$ cat src/rtl/frame_accumulator.sv
// Per-frame element-wise vector accumulator.
// Emits registered lane sums, vector count and sticky overflow at eof.
module frame_accumulator #(
    parameter int N         = 8,
    parameter int WIDTH     = 32,
    parameter int ACC_WIDTH = 40,
    parameter int CNT_WIDTH = 16
) (
    input  logic                          clk_in,
    input  logic                          rst_n_in,
    input  logic                          valid_in,
    input  logic                          eof_in,
    input  logic [N-1:0][WIDTH-1:0]       vector_in,
    output logic                          valid_out,
    output logic [N-1:0][ACC_WIDTH-1:0]   vector_out,
    output logic [CNT_WIDTH-1:0]          count_out,
    output logic                          overflow_out
);

    typedef enum logic {
        IDLE,
        ACCUM
    } state_t;

    localparam logic [CNT_WIDTH-1:0] CNT_MAX = '1;
    localparam int MSB = ACC_WIDTH - 1;

    state_t                        r_state;
    state_t                        w_state_nxt;
    logic [N-1:0][ACC_WIDTH-1:0]   r_acc;
    logic [CNT_WIDTH-1:0]          r_cnt;
    logic                          r_ovf;
    logic                          r_valid_out;
    logic [N-1:0][ACC_WIDTH-1:0]   r_vec_out;
    logic [CNT_WIDTH-1:0]          r_cnt_out;
    logic                          r_ovf_out;

    logic                          w_accum;
    logic [N-1:0][ACC_WIDTH-1:0]   w_base;
    logic [N-1:0][ACC_WIDTH-1:0]   w_ext;
    logic [N-1:0][ACC_WIDTH-1:0]   w_sum;
    logic [N-1:0]                  w_lane_ovf;
    logic [CNT_WIDTH-1:0]          w_cnt_base;
    logic [CNT_WIDTH-1:0]          w_cnt_sum;
    logic                          w_cnt_sat;
    logic                          w_ovf_sum;

    assign w_accum = (r_state == ACCUM);

    // In IDLE the accumulator is treated as zero so a new frame starts clean
    for (genvar i = 0; i < N; i++) begin : g_lane
        assign w_base[i] = w_accum ? r_acc[i] : '0;
        assign w_ext[i]  = ACC_WIDTH'($signed(vector_in[i]));
        assign w_sum[i]  = w_base[i] + w_ext[i];
        assign w_lane_ovf[i] = (w_base[i][MSB] == w_ext[i][MSB]) &&
                               (w_sum[i][MSB] != w_base[i][MSB]);
    end

    assign w_cnt_base = w_accum ? r_cnt : '0;
    assign w_cnt_sat  = (w_cnt_base == CNT_MAX);
    assign w_cnt_sum  = w_cnt_sat ? CNT_MAX : w_cnt_base + 1'b1;
    assign w_ovf_sum  = (w_accum & r_ovf) | (|w_lane_ovf) | w_cnt_sat;

    always_ff @(posedge clk_in) begin
        if (!rst_n_in) begin
            r_state <= IDLE;
        end else begin
            r_state <= w_state_nxt;
        end
    end

    always_comb begin
        w_state_nxt = r_state;
        unique case (r_state)
            IDLE: begin
                if (valid_in && !eof_in) begin
                    w_state_nxt = ACCUM;
                end
            end
            ACCUM: begin
                if (valid_in && eof_in) begin
                    w_state_nxt = IDLE;
                end
            end
            default: w_state_nxt = IDLE;
        endcase
    end

    always_ff @(posedge clk_in) begin
        if (!rst_n_in) begin
            r_acc       <= '0;
            r_cnt       <= '0;
            r_ovf       <= 1'b0;
            r_valid_out <= 1'b0;
            r_vec_out   <= '0;
            r_cnt_out   <= '0;
            r_ovf_out   <= 1'b0;
        end else begin
            r_valid_out <= 1'b0;
            if (valid_in) begin
                if (eof_in) begin
                    r_valid_out <= 1'b1;
                    r_vec_out   <= w_sum;
                    r_cnt_out   <= w_cnt_sum;
                    r_ovf_out   <= w_ovf_sum;
                    r_acc       <= '0;
                    r_cnt       <= '0;
                    r_ovf       <= 1'b0;
                end else begin
                    r_acc <= w_sum;
                    r_cnt <= w_cnt_sum;
                    r_ovf <= w_ovf_sum;
                end
            end
        end
    end

    assign valid_out    = r_valid_out;
    assign vector_out   = r_vec_out;
    assign count_out    = r_cnt_out;
    assign overflow_out = r_ovf_out;

endmodule

$ cat config.mk
export PLATFORM = asap7
export DESIGN_NAME = frame_accumulator
export DESIGN_NICKNAME = d
export VERILOG_FILES = /design/src/rtl/frame_accumulator.sv
export SDC_FILE = /design/constraint.sdc
export NUM_CORES = 2
export LEC_CHECK = 0
export BUFFER_PORTS_ARGS = -buffer_cell BUFx2_ASAP7_75t_R
export CAP_MARGIN = 20
export CORE_MARGIN = 1.2
export CORE_UTILIZATION = 60
export CORNER = BC
export DETAILED_ROUTE_END_ITERATION = 6
export MAX_ROUTING_LAYER = M5
export PLACE_DENSITY_LB_ADDON = 0.08
export SLEW_MARGIN = 20
export SYNTH_ARGS = -nofsm -noshare
export SYNTH_HDL_FRONTEND = slang
export SYNTH_SLANG_ARGS = --single-unit
$ cat constraint.sdc
# times in ps, capacitances in fF
create_clock -name clk_in -period 1070 [get_ports clk_in]
set_input_delay 53.5 -clock clk_in [delete_from_list [all_inputs] [get_ports clk_in]]
set_output_delay 53.5 -clock clk_in [all_outputs]
set_load 5 [all_outputs]
==> reports/results.ini <==
[sta]
hold_viol_final = 0
fin_tns_setup_ps = 0
fin_crit_sh = 0.532
final_max_slew_viol_count = 0
fin_crit_ps = 569
setup_violations = 0
max_freq_ghz = 1.76
tightest_slew_ps = 309
finClkSkew_ps = 10.6
relSlewSlack = 0.0355
grt_setup_unrepaired = false

[clock_network]
cts.path.max_buffers = 3
cts.sinks = 676
cts_tree = built
post_cts.repair.setup_buffers = 0
clock_latency_ps = 84
cts_buffers = 41
path_clk_slew_ps = 15
root_buffer = BUFx8
htreeDepth = 2

[synth]
synth_compound_area_frac = 0.342
syn_area_per_cell_sq_um = 0.122
ys_seq_area_frac = 0.232
ys_warn_count = 1
synth_ff_type = DFFHQNx1
synth_xor_area_frac = 0.118
ys_ff_latch = 676
synthCells = 6974
synth_comb_area_leader = compound AO/OA/AOI/OAI gates
synthDistinctLibCells = 47
synth-simple-area-share = 0.195
synth_nets = 7242
synthArstFlopShare = 0
synthAdderAreaFrac = 0.0130
syn_area_sq_um = 850

[worst_setup_path]
r2r_cells = 14
crit_type = reg2reg
cp_slowest_cell = DFFHQNx3
slowest_delay_ps = 64
cp.required_ps = 1143
worst_ep_arrival_time_ps = 642
cp-start-kind = flop
rrSetupSlack_ps = 501
cp-end-kind = flop
crit_top_cell = OA211x2
worstReg2RegEnd = overflow_out
path_max_fanout = 66
path_cells = INVx3, BUFx6f, BUFx16f, BUFx16f, NAND2x1, OA33x2, OA211x2, OA211x2, NAND2x1, NAND3x1, AO221x1, OR4x1, OR3x1, OA211x2
r2r-start = r_state

[global_routing]
grt_usage = 0.187
grt_overflow = 0
grt_pass1_vias = 55800
grt_max_degree = 113
grt_pass1_wl_mm = 30.4

[cells_and_area]
diodes = 0
syn_to_final_growth_pct = 3.54
final_nets = 7301
post-route-util = 0.628
fillers = 7638
drive_above_1_share = 0.402

[floorplanning]
core_sq_um = 1400
die_h_microns = 40.0
ioPinCount = 598
die_area_sq_um = 1600
rows = 138
initial_utilization = 0.607
die_w_microns = 40.0

[routing]
wl_m3_mm = 9.38
dr_total_vias = 63000
drt.antenna.violating_nets = 0
vias_per_cell = 8.50
first_pass_iters = 4
wl_mm = 20.2
wl_m2_mm = 7.77
routedWlPerCell_microns = 2.73
m4_length_mm = 2.26
first_iter_violations = 1484
drc_errors = 0

[worst_hold_path]
min_from = valid_in
hold_depth = 3
hold_class = in2reg
hold_end = r_acc[102]

[power_and_ir_drop]
seqPwrFrac = 0.412
p_comb_frac = 0.277
vdd_drop_max_mv = 2.59
p_clk_frac = 0.311
powerDensity_nw_per_um2 = 2970
report.power.total_mw = 2.62
power_switching_uw = 846
swShare = 0.323
internal_power_mw = 1.77
cellLeakagePower_nw = 580

[placement]
port_buffers = 597
dp_hpwl_mm = 14.8
gp_congestion = 0.677

[run_status]
status = completed

[flow_run]
cap_violations = 0

==> how the worst max path moves through the flow <==
stage / depth (start not counted) / startpoint / slack, ps / endpoint
final: 14 / r_state / 501 / overflow_out
after global routing: 15 / r_state / 504 / vector_out[38]
after CTS: 16 / r_state / 527 / vector_out[74]
after detailed placement: 16 / r_state / 528 / r_acc[70]
after global placement: 16 / r_state / 532 / r_acc[70]
after floorplan: 25 / r_state / 488 / r_acc[188]
==> sequential cells by signal, indices dropped and copies added, names as in the netlist <==
name,flops
r_cnt,16
vector_out,320
r_acc,320
r_ovf,1
valid_out,1
count_out,16
r_state,1
overflow_out,1
==> per-layer routing <==
metal  part of all wire  track usage  up-vias
M7                    0            -        -
M6                    0            -        0
M5                0.039       0.0343        0
M4                 0.11       0.0396      490
M3                 0.46        0.281     3544
M2                 0.38        0.348    34800
M1                    -            -    24200
==> worst max-delay path: cells and delay by family (launching register included) <==
kind,cells,cell delay [ps]
buffers and inverters,4,126
and+or+nand+nor,5,99
DFF,1,64
AOI/OAI and AO/OA,5,142
==> cell usage after synthesis (5+ instances only) <==
cell | n | area share
NOR3x1 | 61 | 0.012
OR3x1 | 166 | 0.017
AO32x1 | 81 | 0.011
AO211x2 | 42 | 0.012
XOR2x2 | 142 | 0.027
AND4x1 | 47 | 0.0056
NOR2x1 | 301 | 0.031
BUFx6f | 12 | 0.0021
FAx1 | 8 | 0.0019
INVx1 | 828 | 0.043
AND2x2 | 582 | 0.060
MAJx2 | 72 | 0.011
OAI21x1 | 144 | 0.020
BUFx5 | 10 | 0.0014
OA33x2 | 5 | 0.00086
OA21x2 | 353 | 0.042
AOI22x1 | 31 | 0.0053
OA22x2 | 25 | 0.0043
OAI22x1 | 635 | 0.11
AOI21x1 | 81 | 0.011
BUFx2 | 533 | 0.046
AO221x1 | 82 | 0.014
OA31x2 | 16 | 0.0041
NAND2x1 | 274 | 0.028
OR5x1 | 7 | 0.00096
XNOR2x2 | 483 | 0.091
AO31x2 | 20 | 0.0055
AOI221x1 | 16 | 0.0038
AND3x1 | 129 | 0.013
AO22x1 | 150 | 0.023
OR2x2 | 173 | 0.018
NAND3x1 | 7 | 0.0013
AO21x1 | 424 | 0.044
AOI211x1 | 15 | 0.0031
AND5x1 | 7 | 0.00096
OR4x1 | 60 | 0.0072
BUFx4f | 9 | 0.0012
OA211x2 | 187 | 0.026
AO33x2 | 7 | 0.0012
BUFx3 | 55 | 0.0057
DFFHQNx1 | 676 | 0.23
==> cell families after synthesis <==
kind of cell               count (synthesis)
DFF                                      676
and+or+nand+nor                         1814
buffers and inverters                   1455
AOI/OAI and AO/OA                       2324
xor gates and xnor gates                 625
adders and majority gates                 80
==> power by group through the flow <==
stage | sequential (mW) | clock (mW) | combinational (mW)
2_1_floorplan | 1.08 | 0 | 0.653
3_3_place_gp | 1.11 | 0 | 0.714
6_report | 1.08 | 0.813 | 0.725
4_1_cts | 1.08 | 0.818 | 0.721
3_5_place_dp | 1.11 | 0 | 0.719
5_1_grt | 1.08 | 0.845 | 0.751
==> timing repair <==
action / 4_1_cts / 5_1_grt
hold endpoints to repair: 3 / 0
endpoints found under the setup margin: 0 / 0
hold buffers: 2 / 0
resized for setup: 0 / 0
==> cell usage in the layout (no fill, tap or decap), types with 31 or more instances in the layout <==
| cell type | n |
|---|---|
| OAI21x1 | 144 |
| NOR2x1 | 301 |
| AND2x2 | 582 |
| XNOR2x2 | 483 |
| DFFHQNx1 | 675 |
| BUFx16f | 45 |
| AND4x1 | 47 |
| OA211x2 | 187 |
| OR4x1 | 60 |
| AO32x1 | 81 |
| AND3x1 | 129 |
| MAJx2 | 72 |
| OR2x2 | 173 |
| OR3x1 | 164 |
| OA21x2 | 353 |
| OAI22x1 | 635 |
| NOR3x1 | 61 |
| AO221x1 | 82 |
| INVx1 | 827 |
| BUFx2 | 602 |
| AOI22x1 | 31 |
| AO22x1 | 150 |
| XOR2x2 | 142 |
| NAND2x1 | 271 |
| AO21x1 | 424 |
| AOI21x1 | 81 |
| AO211x2 | 42 |
==> metrics by stage <==
| stage | std cells | instance area (sq um) | setup slack (ps) | hold slack (ps) |
|---|---|---|---|---|
| detailed placement | 7329 | 860 | 528 | 35.4 |
| floorplan | 6974 | 850 | 488 | 34.4 |
| finish | 7410 | 880 | 501 | 9.53 |
| CTS | 7405 | 878 | 527 | 2.12 |
| global route | 7410 | 880 | 504 | 4.53 |
| global placement | 7325 | 859 | 532 | 35.2 |
==> cell type report <==
| class | count | area [sq um] | area share |
|---|---|---|---|
| multi-input cells | 4843 | 568 | 0.645 |
| flip-flops and latches | 676 | 197 | 0.224 |
| repair buffers | 643 | 50.8 | 0.0577 |
| inverters | 828 | 36.2 | 0.0412 |
| clock buffers | 61 | 16.1 | 0.0183 |
| well taps | 346 | 10.1 | 0.0115 |
| clock inverters | 13 | 1.84 | 0.00209 |
No activity file was read; power rests on OpenSTA's default activity.
